<file path="src/rtl/uart_boot_loader.sv">
// UART command-frame boot loader: parses WRITE/READ/RUN/HALT frames,
// performs single-word RAM accesses and gates the core reset.
module uart_boot_loader #(
  parameter int unsigned TIMEOUT_CYCLES = 100000,
  parameter logic [7:0]  SYNC_BYTE      = 8'h55
) (
  input  logic        clk,
  input  logic        reset,
  input  logic [7:0]  rx_data,
  input  logic        rx_valid,
  output logic        rx_ready,
  output logic [7:0]  tx_data,
  output logic        tx_valid,
  input  logic        tx_ready,
  output logic        mem_en,
  output logic [3:0]  mem_we,
  output logic [4:0]  mem_addr,
  output logic [31:0] mem_wdata,
  input  logic [31:0] mem_rdata,
  output logic        core_hold,
  output logic        frame_err
);

  localparam int TW = $clog2(TIMEOUT_CYCLES + 1);
  localparam logic [TW-1:0] TMO_LAST = TW'(TIMEOUT_CYCLES - 1);
  localparam logic [TW-1:0] TMO_ONE  = TW'(1);

  localparam logic [7:0] ACK      = 8'h06;
  localparam logic [7:0] NAK      = 8'h15;
  localparam logic [7:0] CMD_WR   = 8'h01;
  localparam logic [7:0] CMD_RD   = 8'h02;
  localparam logic [7:0] CMD_RUN  = 8'h03;
  localparam logic [7:0] CMD_HALT = 8'h04;

  typedef enum logic [3:0] {
    S_IDLE, S_CMD, S_ADDR, S_DATA, S_CSUM,
    S_EXEC, S_RD_WAIT, S_RESP, S_RESP_DATA
  } state_t;

  state_t        r_state, w_next;
  logic [7:0]    r_cmd, r_addr, r_csum;
  logic [31:0]   r_data, r_rdbuf;
  logic [1:0]    r_idx;
  logic [TW-1:0] r_tmo;
  logic          r_nak, r_core_hold, r_frame_err;
  logic [7:0]    r_tx_data;
  logic          r_tx_valid;

  logic w_rx_st, w_frame_st, w_rx_xfer, w_tx_xfer;
  logic w_tmo, w_cmd_ok, w_is_mem, w_nak, w_rd_ok;

  assign w_rx_st    = (r_state == S_IDLE) || w_frame_st;
  assign w_frame_st = (r_state == S_CMD) || (r_state == S_ADDR) ||
                      (r_state == S_DATA) || (r_state == S_CSUM);
  assign rx_ready   = w_rx_st && !reset;
  assign w_rx_xfer  = rx_valid && rx_ready;
  assign w_tx_xfer  = r_tx_valid && tx_ready;
  assign w_tmo      = w_frame_st && !w_rx_xfer && (r_tmo == TMO_LAST);

  assign w_cmd_ok = (r_cmd >= CMD_WR) && (r_cmd <= CMD_HALT);
  assign w_is_mem = (r_cmd == CMD_WR) || (r_cmd == CMD_RD);
  // Evaluated while the checksum byte itself is on rx_data.
  assign w_nak = ((r_csum ^ rx_data) != 8'h00) || !w_cmd_ok ||
                 (r_addr[7:5] != 3'b000) ||
                 (w_is_mem && !r_core_hold);
  assign w_rd_ok = !r_nak && (r_cmd == CMD_RD);

  assign mem_en    = (r_state == S_EXEC) && !r_nak && w_is_mem;
  assign mem_we    = (mem_en && r_cmd == CMD_WR) ? 4'hF : 4'h0;
  assign mem_addr  = r_addr[4:0];
  assign mem_wdata = r_data;
  assign tx_data   = r_tx_data;
  assign tx_valid  = r_tx_valid;
  assign core_hold = r_core_hold;
  assign frame_err = r_frame_err;

  always_ff @(posedge clk or posedge reset) begin
    if (reset) r_state <= S_IDLE;
    else       r_state <= w_next;
  end

  always_comb begin
    w_next = r_state;
    unique case (r_state)
      S_IDLE:
        if (w_rx_xfer && rx_data == SYNC_BYTE) w_next = S_CMD;
      S_CMD:
        if (w_tmo)          w_next = S_IDLE;
        else if (w_rx_xfer) w_next = S_ADDR;
      S_ADDR:
        if (w_tmo)          w_next = S_IDLE;
        else if (w_rx_xfer)
          w_next = (r_cmd == CMD_WR) ? S_DATA : S_CSUM;
      S_DATA:
        if (w_tmo) w_next = S_IDLE;
        else if (w_rx_xfer && r_idx == 2'd3) w_next = S_CSUM;
      S_CSUM:
        if (w_tmo)          w_next = S_IDLE;
        else if (w_rx_xfer) w_next = S_EXEC;
      S_EXEC:
        w_next = w_rd_ok ? S_RD_WAIT : S_RESP;
      S_RD_WAIT:
        w_next = S_RESP;
      S_RESP:
        if (w_tx_xfer) w_next = w_rd_ok ? S_RESP_DATA : S_IDLE;
      S_RESP_DATA:
        if (w_tx_xfer && r_idx == 2'd3) w_next = S_IDLE;
      default:
        w_next = S_IDLE;
    endcase
  end

  always_ff @(posedge clk or posedge reset) begin
    if (reset) begin
      r_cmd       <= '0;
      r_addr      <= '0;
      r_csum      <= '0;
      r_data      <= '0;
      r_rdbuf     <= '0;
      r_idx       <= '0;
      r_tmo       <= '0;
      r_nak       <= 1'b0;
      r_core_hold <= 1'b1;
      r_frame_err <= 1'b0;
      r_tx_data   <= '0;
      r_tx_valid  <= 1'b0;
    end else begin
      r_frame_err <= w_tmo;
      if (!w_frame_st || w_rx_xfer || w_tmo) r_tmo <= '0;
      else                                   r_tmo <= r_tmo + TMO_ONE;
      unique case (r_state)
        S_IDLE:
          if (w_rx_xfer && rx_data == SYNC_BYTE) begin
            r_csum <= '0;
            r_idx  <= '0;
          end
        S_CMD:
          if (w_rx_xfer) begin
            r_cmd  <= rx_data;
            r_csum <= r_csum ^ rx_data;
          end
        S_ADDR:
          if (w_rx_xfer) begin
            r_addr <= rx_data;
            r_csum <= r_csum ^ rx_data;
          end
        S_DATA:
          if (w_rx_xfer) begin
            r_data <= {rx_data, r_data[31:8]};
            r_csum <= r_csum ^ rx_data;
            r_idx  <= r_idx + 2'd1;
          end
        S_CSUM:
          if (w_rx_xfer) r_nak <= w_nak;
        S_EXEC:
          if (r_nak) begin
            r_tx_data  <= NAK;
            r_tx_valid <= 1'b1;
          end else begin
            if (r_cmd == CMD_RUN)  r_core_hold <= 1'b0;
            if (r_cmd == CMD_HALT) r_core_hold <= 1'b1;
            if (r_cmd != CMD_RD) begin
              r_tx_data  <= ACK;
              r_tx_valid <= 1'b1;
            end
          end
        S_RD_WAIT: begin
          r_rdbuf    <= mem_rdata;
          r_tx_data  <= ACK;
          r_tx_valid <= 1'b1;
        end
        S_RESP:
          if (w_tx_xfer) begin
            if (w_rd_ok) begin
              r_tx_data <= r_rdbuf[7:0];
              r_rdbuf   <= {8'h00, r_rdbuf[31:8]};
              r_idx     <= '0;
            end else begin
              r_tx_valid <= 1'b0;
            end
          end
        S_RESP_DATA:
          if (w_tx_xfer) begin
            r_idx <= r_idx + 2'd1;
            if (r_idx == 2'd3) begin
              r_tx_valid <= 1'b0;
            end else begin
              r_tx_data <= r_rdbuf[7:0];
              r_rdbuf   <= {8'h00, r_rdbuf[31:8]};
            end
          end
        default: ;
      endcase
    end
  end

endmodule

</file>
<file path="config.mk">
export PLATFORM = ihp-sg13g2
export DESIGN_NAME = uart_boot_loader
export DESIGN_NICKNAME = d
export VERILOG_FILES = /design/src/rtl/uart_boot_loader.sv
export SDC_FILE = /design/constraint.sdc
export NUM_CORES = 1
export LEC_CHECK = 0
export ABC_AREA = 1
export CORE_ASPECT_RATIO = 1.25
export CORE_UTILIZATION = 26
export CTS_BUF_LIST = sg13g2_buf_4 sg13g2_buf_8 sg13g2_buf_16
export CTS_CLUSTER_SIZE = 4
export DETAILED_ROUTE_END_ITERATION = 10
export DONT_BUFFER_PORTS = 1
export PLACE_DENSITY = 0.43
export SYNTH_ARGS = -nofsm -noshare
export SYNTH_HDL_FRONTEND = slang
export SYNTH_SLANG_ARGS = --single-unit
</file>
<file path="constraint.sdc">
create_clock -name clk -period 3.4 [get_ports clk]
set_clock_uncertainty 0.15 [all_clocks]
set_input_delay 1.02 -clock clk [delete_from_list [all_inputs] [get_ports clk]]
set_output_delay 1.02 -clock clk [all_outputs]
set_load 0.02 [all_outputs]
</file>
# Word-level counts from Yosys, hierarchy flattened
# Index checks and enable logic that the tools add are counted.
# op_classes
n_mux	47
n_addsub	2
n_reduce_logical	50
bitwise	2
eq_ne	31
order_cmp	2
# ops
operator	count
32-bit two-way mux	4
32-bit case mux with 3 select lines	1
8-bit two-way mux	8
4-bit two-way mux	13
4-bit case mux with 9 select lines	1
8-bit case mux with 4 select lines	1
6-bit AND reduction	3
17-bit by 1-bit adder with 17-bit output (second input constant)	1
17-bit equality test (second input constant)	1
17-bit two-way mux	1
4-bit by 3-bit equality test with 1-bit output (second input constant)	4
8-bit by 2-bit equality test with 1-bit output (second input constant)	2
2-bit != test (second input constant)	8
8-bit case mux with 2 select lines	1
1-bit logical AND	14
1-bit logical OR	10
2-bit two-way mux	5
1-bit two-way mux	9
3-bit != test (second input constant)	3
4-bit by 2-bit equality test with 1-bit output (second input constant)	2
8-bit by 1-bit equality test with 1-bit output (second input constant)	1
8-bit by 3-bit equality test with 1-bit output (second input constant)	1
8-bit by 7-bit equality test with 1-bit output (second input constant)	1
8-bit by 1-bit greater-or-equal comparator with 1-bit output (second input constant)	1
other kinds (24)	38
# word_totals
out_inout_bits	54
register_bits	123
input_bits	44
word_cells	147

# Depth between registers and ports, before layout
# Gate-level depths: netlist of the first run.
# logic_depth
depth_word	12
mapped_depth	15
ltp_nobuf	15

# Least setup slack after synthesis of the first run
# Ideal clock, no wire load.
# synth_path
path_kind	register to output
startpoint	reg r_state[2]
endpoint	out mem_we[1]
path_buffers	1
required_time_ns	2.230
stages_incl_launch_ff	8
t_arrival_ns	1.208
setup_slack_ns	1.022
path_cell_list	dfrbpq_1 > inv_1 > nor2_1 > inv_1 > nor3_1 > nand2_1 > nor4_1 > buf_1
# synth_via
elab_chain_len	5
# synth_lines
element	line_no	rtl
start, declared	40	state_t r_state, w_next;
start signal, assigned	79	else r_state <= w_next;
4-bit by 3-bit equality test with 1-bit output	68	assign mem_en = (r_state == S_EXEC) && !r_nak && w_is_mem;
1-bit logical AND (2 in series)	68	
1-bit logical AND	69	assign mem_we = (mem_en && r_cmd == CMD_WR) ? 4'hF : 4'h0;
4-bit two-way mux	69	
end, declared	16	output logic [3:0] mem_we,
# No other way between the ends.

# Final worst setup path of the first run
# Same ends and word-level chain as after synthesis.

==> results of run 1 <==
## cells in the mapped netlist, types with 2 or more instances
library cell  instances
nand2_1              70
buf_1                23
inv_1                85
mux2_1               33
buf_2                 8
nor2_1               78
o21ai_1              66
nand3_1              29
a21oi_1              38
nor4_1                6
nand2b_1              5
nand2_2               3
dfrbpq_1            123
a21o_1                2
nand3b_1              2
nand4_1               9
and2_1                4
nor2b_1               3
inv_2                 3
nor3_1               22
nor3_2                3
xor2_1                8
## metrics by stage
stage / utilization / power (W)
after floorplan: - / 0.00357
after global placement: 0.269 / 0.00382
after detailed placement: 0.269 / 0.00383
after CTS: 0.309 / 0.00581
after global routing: 0.309 / 0.00604
final: 0.309 / 0.00576
## power by group through the flow
stage / clock [W] / sequential (W) / combinational [W]
after floorplan: 0 / 0.00280 / 0.000771
after global placement: 0 / 0.00288 / 0.000936
after detailed placement: 0 / 0.00289 / 0.000943
after CTS: 0.00198 / 0.00287 / 0.000953
after global routing: 0.00206 / 0.00290 / 0.00108
final: 0.00195 / 0.00286 / 0.000946
## path summary, 6_finish.rpt
| kind | startpoint | to | cells after the start |
|---|---|---|---|
| hold reg to reg | r_tmo[0]$_DFF_PP0_ | r_tmo[0]$_DFF_PP0_ | 1 |
| hold / removal | r_tmo[0]$_DFF_PP0_ | r_tmo[0]$_DFF_PP0_ | 1 |
| setup reg to reg | r_state[0]$_DFFE_PP0P_ | r_rdbuf[29]$_DFFE_PP0P_ | 15 |
| max in group asynchronous | reset | mem_wdata[4]$_DFFE_PP0P_ | 4 |
| setup / recovery | r_state[2]$_DFFE_PP0P_ | mem_we[1] | 7 |
| min in group asynchronous | reset | r_state[2]$_DFFE_PP0P_ | 1 |
## flip-flops by register name (all words and copies together), names as in the netlist, 2 cells and up
name / cells
mem_wdata: 32
r_rdbuf: 32
r_tmo: 17
r_addr: 8
r_cmd: 8
r_csum: 8
tx_data: 8
r_state: 4
r_idx: 2
## cells in the final DEF (no fill, tap or decap), types with 5 or more instances in the layout
| cell | synthesis | final |
|---|---|---|
| buf_2 | 8 | 5 |
| o21ai_1 | 66 | 66 |
| buf_1 | 23 | 46 |
| buf_16 | 0 | 16 |
| mux2_1 | 33 | 33 |
| nand2_1 | 70 | 70 |
| buf_8 | 0 | 33 |
| nand3_1 | 29 | 29 |
| nor2_1 | 78 | 78 |
| nand2b_1 | 5 | 5 |
| nor4_1 | 6 | 6 |
| nand4_1 | 9 | 9 |
| xor2_1 | 8 | 8 |
| a21oi_1 | 38 | 38 |
| dfrbpq_1 | 123 | 123 |
| inv_1 | 85 | 89 |
| nor3_1 | 22 | 22 |
## layer usage
metal | vias to the layer above | global-route usage | part of all wire | wire length, um
Metal5 | - | 0 | 0 | 0
Metal4 | 0 | 0.00136 | 0.016 | 318
Metal3 | 50 | 0.0793 | 0.46 | 9200
Metal2 | 1999 | 0.122 | 0.53 | 10600
Metal1 | 2291 | - | - | -
## area by class of cell
type	count	area, sq um	area share
sequential	123	6030	0.499
multi-input combinational	386	3660	0.303
clock buffer	49	1500	0.125
inverter	88	486	0.0403
timing repair buffer	51	379	0.0314
clock inverter	5	27.2	0.00225
## logic make-up after synthesis
group / Yosys count / share of synthesized area
DFF: 123 / 0.578
AOI/OAI and AO/OA: 107 / 0.0940
xor gates and xnor gates: 8 / 0.0111
buffers and inverters: 120 / 0.0709
muxes: 33 / 0.0575
and+or+nand+nor: 238 / 0.188
## worst max-delay path, stage by stage, from the launching register on
cell and delay [ps]:
dfrbpq_1 190, inv_1 50, nor2_1 110, inv_1 70, nor3_1 190, nand2_1 150, nor4_1 180, buf_1 340
==> impl_metrics.tcl, run 1 <==
set metrics [dict create \
    violations "fanout limit" \
    antenna_found_initial 0 \
    io_pins 98 \
    syn_to_final_growth_pct 15.9 \
    fin_tns_setup_ps 0 \
    cts.path.max_buffers 3 \
    core_sq_um 39100 \
    layout-drive-gt1-share 0.0940 \
    synth_cell_type_count 28 \
    yosysTopAreaCellShare 0.578 \
    syn-cell-area_sq_um 10400 \
    cts_resized 0 \
    cp_max_fo 4 \
    drv_fanout 1 \
    synth_top_area_cell "dfrbpq_1" \
    criticalPathCategory "reg2out" \
    dpl_cell_area_sq_um 10500 \
    num_vias 4340 \
    worstPathArrival_ps 1650 \
    n_tap_cell 0 \
    place_hpwl_um 15400 \
    cts.sinks 123 \
    fin_crit_sh 0.829 \
    peakVddDrop_uv 11800 \
    die_y_um 259 \
    synthesis.nets 673 \
    power_density_nw_per_um2 477 \
    synth-main-ff-cell "dfrbpq_1" \
    ant_nets 0 \
    r2r_slack_ps 1010 \
    numCtsBuffers 49 \
    status "finished, violations left" \
    rows 58 \
    synth-seq-cells 123 \
    slew_viol_final 0 \
    fmaxAchievable_mhz 355 \
    drt_pass1_iterations 4 \
    fill_cells 2576 \
    relSlewSlack 0.862 \
    tightest_slew_ps 346 \
    rsz0062_at_grt "false" \
    grt_pass1_vias 4464 \
    grt_max_degree 17 \
    gp_congestion 0.511 \
    post-cts-setup-buffers 0 \
    netlist_top_cells_area "dfrbpq_1 (58%), mux2_1 (5.7%), o21ai_1 (5.7%)" \
    cts.clk_slew.worst_paths_ps 30 \
    p_switching_w 0.00141 \
    cp-start-kind "flop" \
    nNetsFinal 743 \
    final-hold-violation-count 0 \
    clk_latency_ps 370 \
    p_leak_nw 1760 \
    detail_route.vias_per_cell 6.18 \
    initialDrtViolationCount 164 \
    p_clk_frac 0.339 \
    setup_viol 0 \
    dp_slack_ps 736 \
    seq_area_frac_synth 0.578 \
    overflow 0 \
    dieArea_sq_um 55400 \
    final_cells 702 \
    wl_per_cell_um 28.6 \
    fin_hold_ws_ps 127 \
    p_seq_frac 0.497 \
    intPower_w 0.00435 \
    cts_tree "built" \
    maxCapViolations 0 \
    finalCriticalPeriod_ps 2820 \
    switching_share 0.244 \
    combPwrFrac 0.164 \
    endpoint_kind "output port" \
    syn_inst 629 \
    synth_warnings 1 \
    grt_pass1_wl_um 30800 \
    wl_um 20100 \
    crit_required_ps 2230 \
    port-buffer-count 0 \
    n_antenna_cell 0 \
    setup_ws_ps 580 \
    cts-root-buf "buf_8" \
    ctsHoldBuffers 0 \
    track_usage 0.0496 \
    cts_max_level 5 \
    die_w_um 214 \
    initial_core_util 0.266 \
    post-place-cells 648 \
    syn_avg_cell_area_sq_um 16.6 \
    drc 0 \
    final_area_sq_um 12100 \
    hold_class "reg2reg" \
]
Power figures use the tool's default switching activity.
==> inputs of run 2 (changes only) <==
==> constraint.sdc (replaced) <==
create_clock -name clk -period 2.5 [get_ports clk]
set_clock_uncertainty 0.15 [all_clocks]
set_input_delay 0.75 -clock clk [delete_from_list [all_inputs] [get_ports clk]]
set_output_delay 0.75 -clock clk [all_outputs]
set_load 0.02 [all_outputs]
==> impl_metrics.tcl, run 2 (synthesized netlist as in run 1, its figures left out) <==
set metrics [dict create \
    status "finished, violations left" \
    criticalPathCategory "reg2out" \
    worstPathArrival_ps 1370 \
    cts.path.max_buffers 3 \
    gp_congestion 0.512 \
    post-cts-setup-buffers 0 \
    grtUsagemetal4 0.00167 \
    antenna_found_initial 0 \
    cp_max_fo 4 \
    p_clk_frac 0.338 \
    wl_per_cell_um 29.1 \
    n_antenna_cell 0 \
    nNetsFinal 749 \
    cts_max_level 5 \
    track_usage 0.0502 \
    endpoint_kind "output port" \
    drt_pass1_iterations 5 \
    numCtsBuffers 49 \
    final_cell_mix "dfrbpq_1 (123), inv_1 (88), nor2_1 (78)" \
    dieArea_sq_um 55400 \
    violations "fanout limit" \
    fmaxAchievable_mhz 441 \
    port-buffer-count 0 \
    power_density_nw_per_um2 645 \
    tightest_slew_ps 266 \
    whs_path_depth 1 \
    drc 0 \
    cts-root-buf "buf_8" \
    finalPower_w 0.00785 \
    fin_tns_setup_ps 0 \
    drv_fanout 1 \
    num_vias 4330 \
    io_pins 98 \
    fin_crit_sh 0.908 \
    die_y_um 259 \
    busiest_layer "Metal2" \
    n_tap_cell 0 \
    grt_util_metal3 0.0821 \
    maxCapViolations 0 \
    intPower_w 0.00593 \
    regArea_sq_um 6030 \
    final_util 0.311 \
    die_w_um 214 \
    clk_latency_ps 370 \
    crit_required_ps 1600 \
    place_hpwl_um 15900 \
    combPwrFrac 0.166 \
    grt_pass1_wl_um 31300 \
    relSlewSlack 0.894 \
    rows 58 \
    hold_class "reg2reg" \
    overflow 0 \
    use_metal2 0.121 \
    ant_nets 0 \
    ctsHoldBuffers 0 \
    grt_pass1_vias 4571 \
    p_switching_w 0.00192 \
    fin_hold_ws_ps 126 \
    cp-start-kind "flop" \
    wl_um 20600 \
    multi_input_area_sq_um 3680 \
    cts.clk_slew.worst_paths_ps 30 \
    finalCriticalPeriod_ps 2270 \
    fill_cells 2600 \
    slew_viol_final 0 \
    layout-drive-gt1-share 0.102 \
    core_sq_um 39100 \
    reg2reg_depth 14 \
    rsz0062_at_grt "false" \
    post-place-cells 654 \
    cts_tree "built" \
    initial_core_util 0.266 \
    syn_to_final_growth_pct 16.7 \
    p_leak_nw 1750 \
    detail_route.vias_per_cell 6.12 \
    p_seq_frac 0.496 \
    grt_max_degree 17 \
    initialDrtViolationCount 155 \
    final_common_cell "dfrbpq_1" \
    switching_share 0.244 \
    peakVddDrop_uv 4360 \
    final-hold-violation-count 0 \
    cts.sinks 123 \
    final_cells 708 \
    setup_viol 0 \
]
==> run 2: worst paths after layout <==
path | startpoint | slack (ps) | end
min | r_tmo[0]$_DFF_PP0_ | 130 | r_tmo[0]$_DFF_PP0_
min reg2reg | r_tmo[0]$_DFF_PP0_ | 130 | r_tmo[0]$_DFF_PP0_
max reg2reg | r_state[0]$_DFFE_PP0P_ | 270 | r_rdbuf[29]$_DFFE_PP0P_
max | r_state[2]$_DFFE_PP0P_ | 230 | mem_we[1]
min in group asynchronous | reset | 440 | r_nak$_DFFE_PP0P_
max in group asynchronous | reset | 1150 | mem_wdata[2]$_DFFE_PP0P_
==> run 2: worst max-delay path, stage by stage, from the launching register on <==
cell and delay [ps]:
dfrbpq_1 200, inv_1 50, nor2_1 110, inv_1 80, nor3_2 130, nand2_2 110, nor4_2 140, buf_4 200
==> run 2: layout make-up <==
class	count	share of cell area
clock buffer	49	0.124
clock inverter	5	0.00224
timing repair buffer	57	0.0360
sequential	123	0.496
multi-input combinational	386	0.302
inverter	88	0.0401
==> run 2: routing by layer <==
metal   up-vias  part of all wire  wire length [um]
Metal4        2             0.022               458
Metal2     1966              0.52             10700
Metal5        -            0.0025                51
Metal3       55              0.45              9380
Metal1     2307                 -                 -
==> run 2: per-stage QoR <==
| stage | setup WS (ps) | instance area (sq um) |
|---|---|---|
| global placement | 209 | 10600 |
| floorplan | 313 | 10400 |
| CTS | 55.8 | 12100 |
| finish | 231 | 12200 |
| detailed placement | 171 | 10600 |
| global route | 13.8 | 12200 |
==> run 2: power groups by stage <==
stage | clock [W] | sequential, W | combinational (W)
floorplan | 0 | 0.00381 | 0.00105
global placement | 0 | 0.00392 | 0.00129
detailed placement | 0 | 0.00393 | 0.00130
CTS | 0.00269 | 0.00391 | 0.00131
global route | 0.00279 | 0.00396 | 0.00150
finish | 0.00265 | 0.00390 | 0.00130
==> run 2: repair_timing <==
| action | in CTS | in global routing |
|---|---|---|
| setup endpoints to repair | 4 | 16 |
| endpoints found under the hold margin | 0 | 0 |
| resized for setup | 2 | 3 |
==> inputs of run 3 (changes only) <==
--- a/config.mk
+++ b/config.mk
@@ -5,14 +5,13 @@
 export SDC_FILE = /design/constraint.sdc
 export NUM_CORES = 1
 export LEC_CHECK = 0
-export ABC_AREA = 1
 export CORE_ASPECT_RATIO = 1.25
 export CORE_UTILIZATION = 26
 export CTS_BUF_LIST = sg13g2_buf_4 sg13g2_buf_8 sg13g2_buf_16
 export CTS_CLUSTER_SIZE = 4
 export DETAILED_ROUTE_END_ITERATION = 10
 export DONT_BUFFER_PORTS = 1
-export PLACE_DENSITY = 0.43
+export PLACE_DENSITY = 0.42
 export SYNTH_ARGS = -nofsm -noshare
 export SYNTH_HDL_FRONTEND = slang
 export SYNTH_SLANG_ARGS = --single-unit
==> impl_metrics.tcl, run 3 <==
set metrics [dict create \
    status "finished, violations left" \
    violations "fanout limit" \
    fin_crit_sh 0.933 \
    die_y_um 265 \
    die_w_um 219 \
    synth-main-ff-cell "dfrbpq_1" \
    synth_cell_type_count 35 \
    synth_top_area_cell "dfrbpq_1" \
    final_common_cell "dfrbpq_1" \
    nNetsFinal 660 \
    syn_inst 558 \
    num_vias 4082 \
    rows 60 \
    wl_um 20700 \
    overflow 0 \
    drt_pass1_iterations 4 \
    yosysMostFrequentCell "dfrbpq_1" \
    core_sq_um 41700 \
    antenna_found_initial 0 \
    layout-drive-gt1-share 0.100 \
    gp_congestion 0.502 \
    peakVddDrop_uv 9430 \
    endpoint_kind "output port" \
    cts_max_level 5 \
    synthesis.nets 602 \
    cts_tree "built" \
    syn_avg_cell_area_sq_um 19.8 \
    grt_pass1_wl_um 31300 \
    cts.sinks 123 \
    synth_comb_area_leader "multiplexers" \
    dpl_cell_area_sq_um 10900 \
    slew_viol_final 0 \
    reg2reg_depth 7 \
    fin_tns_setup_ps 0 \
    hold_class "reg2reg" \
    port-buffer-count 0 \
    finalCriticalPeriod_ps 2330 \
    final_area_sq_um 12400 \
    tightest_slew_ps 329 \
    grt_pass1_vias 4269 \
    p_leak_nw 1910 \
    syn-cell-area_sq_um 11000 \
    synth-seq-cells 123 \
    power_density_nw_per_um2 668 \
    cp-start-kind "flop" \
    drv_fanout 1 \
    post-cts-setup-buffers 0 \
    dieArea_sq_um 58100 \
    track_usage 0.0481 \
    setup_ws_ps 168 \
    rsz0062_at_grt "false" \
    drc 0 \
    grt_max_degree 17 \
    netlist_top_cells_area "dfrbpq_1 (55%), mux2_1 (15%), o21ai_1 (3.9%)" \
    regArea_sq_um 6030 \
    numCtsBuffers 49 \
    seq_area_frac_synth 0.547 \
    setup_viol 0 \
    final_cell_mix "dfrbpq_1 (123), mux2_1 (89), buf_1 (51)" \
    criticalPathCategory "reg2out" \
    fill_cells 2713 \
    cts.path.max_buffers 3 \
    synthXorXnorAreaFrac 0.0316 \
    cts-root-buf "buf_8" \
    synth_compound_area_frac 0.0703 \
    initial_core_util 0.264 \
    cts.clk_slew.worst_paths_ps 30 \
    whs_path_depth 2 \
    ys_top_cells_by_count "dfrbpq_1 (123), mux2_1 (89), o21ai_1 (47)" \
    relSlewSlack 0.869 \
    worstPathArrival_ps 1430 \
    yosysTopAreaCellShare 0.547 \
    detail_route.vias_per_cell 6.59 \
    ctsHoldBuffers 0 \
    ant_nets 0 \
    finalPower_w 0.00830 \
    initialDrtViolationCount 229 \
    final-hold-violation-count 0 \
    dp_slack_ps 356 \
    fin_hold_ws_ps 128 \
    fmaxAchievable_mhz 429 \
    maxCapViolations 0 \
    wl_per_cell_um 33.4 \
    cp_max_fo 8 \
    multi_input_area_sq_um 4370 \
    muxShareOfSynthArea 0.147 \
    n_antenna_cell 0 \
    io_pins 98 \
    synth-simple-area-share 0.146 \
    place_hpwl_um 15800 \
    n_tap_cell 0 \
    synth_warnings 1 \
    clk_latency_ps 360 \
    syn_to_final_growth_pct 12.7 \
    crit_required_ps 1600 \
]
run 3: layout make-up:
type / count / share of cell area
Clock buffer: 49 / 0.121
Sequential cell: 123 / 0.485
Timing Repair Buffer: 55 / 0.0327
Multi-Input combinational cell: 371 / 0.352
Inverter: 16 / 0.00745
Clock inverter: 5 / 0.00219
run 3: per-stage QoR:
step / cells / utilization
floorplan: 558 / -
global placement: 565 / 0.261
detailed placement: 565 / 0.261
CTS: 619 / 0.298
global route: 619 / 0.298
finish: 619 / 0.298
run 3: path summary, 6_finish.rpt:
check                                        start                      end  slack, ps
min reg2reg                r_rdbuf[27]$_DFFE_PP0P_  r_rdbuf[27]$_DFFE_PP0P_        130
max                         r_state[2]$_DFFE_PP0P_                mem_we[0]        170
min                        r_rdbuf[27]$_DFFE_PP0P_  r_rdbuf[27]$_DFFE_PP0P_        130
min in group asynchronous                    reset      frame_err$_DFF_PP0_        400
max reg2reg                   r_cmd[6]$_DFFE_PP0P_  r_rdbuf[26]$_DFFE_PP0P_        710
max in group asynchronous                    reset    r_addr[4]$_DFFE_PP0P_        810
run 3: timing repair:
item                                    CTS  global route
endpoints found under the setup margin    4             4
gates resized for setup                   1             1
gates cloned                              0             0
run 3: cell families after synthesis:
family	after synthesis
and+or+nand+nor	179
DFF	123
muxes	89
AOI/OAI and AO/OA	79
buffers and inverters	64
xor gates and xnor gates	24
run 3: worst max-delay path: stages (launching register included):
cell and delay, ps:
dfrbpq_1 260, inv_1 190, nor4_2 250, and2_1 160, buf_2 200
run 3: power by group:
| part | total (W) | internal, W | switching (W) |
|---|---|---|---|
| clock network | 0.00264 | 0.00190 | 0.000742 |
| logic | 0.00153 | 0.000799 | 0.000731 |
| registers | 0.00413 | 0.00365 | 0.000481 |
run 3: metal layers:
layer,GRT usage,wire [um],up-vias,part of all wire
Metal2,0.122,11200,1881,0.54
Metal3,0.0748,9100,66,0.44
Metal5,0,7,-,0.00034
Metal4,0.000609,354,2,0.017
Metal1,-,-,2133,-
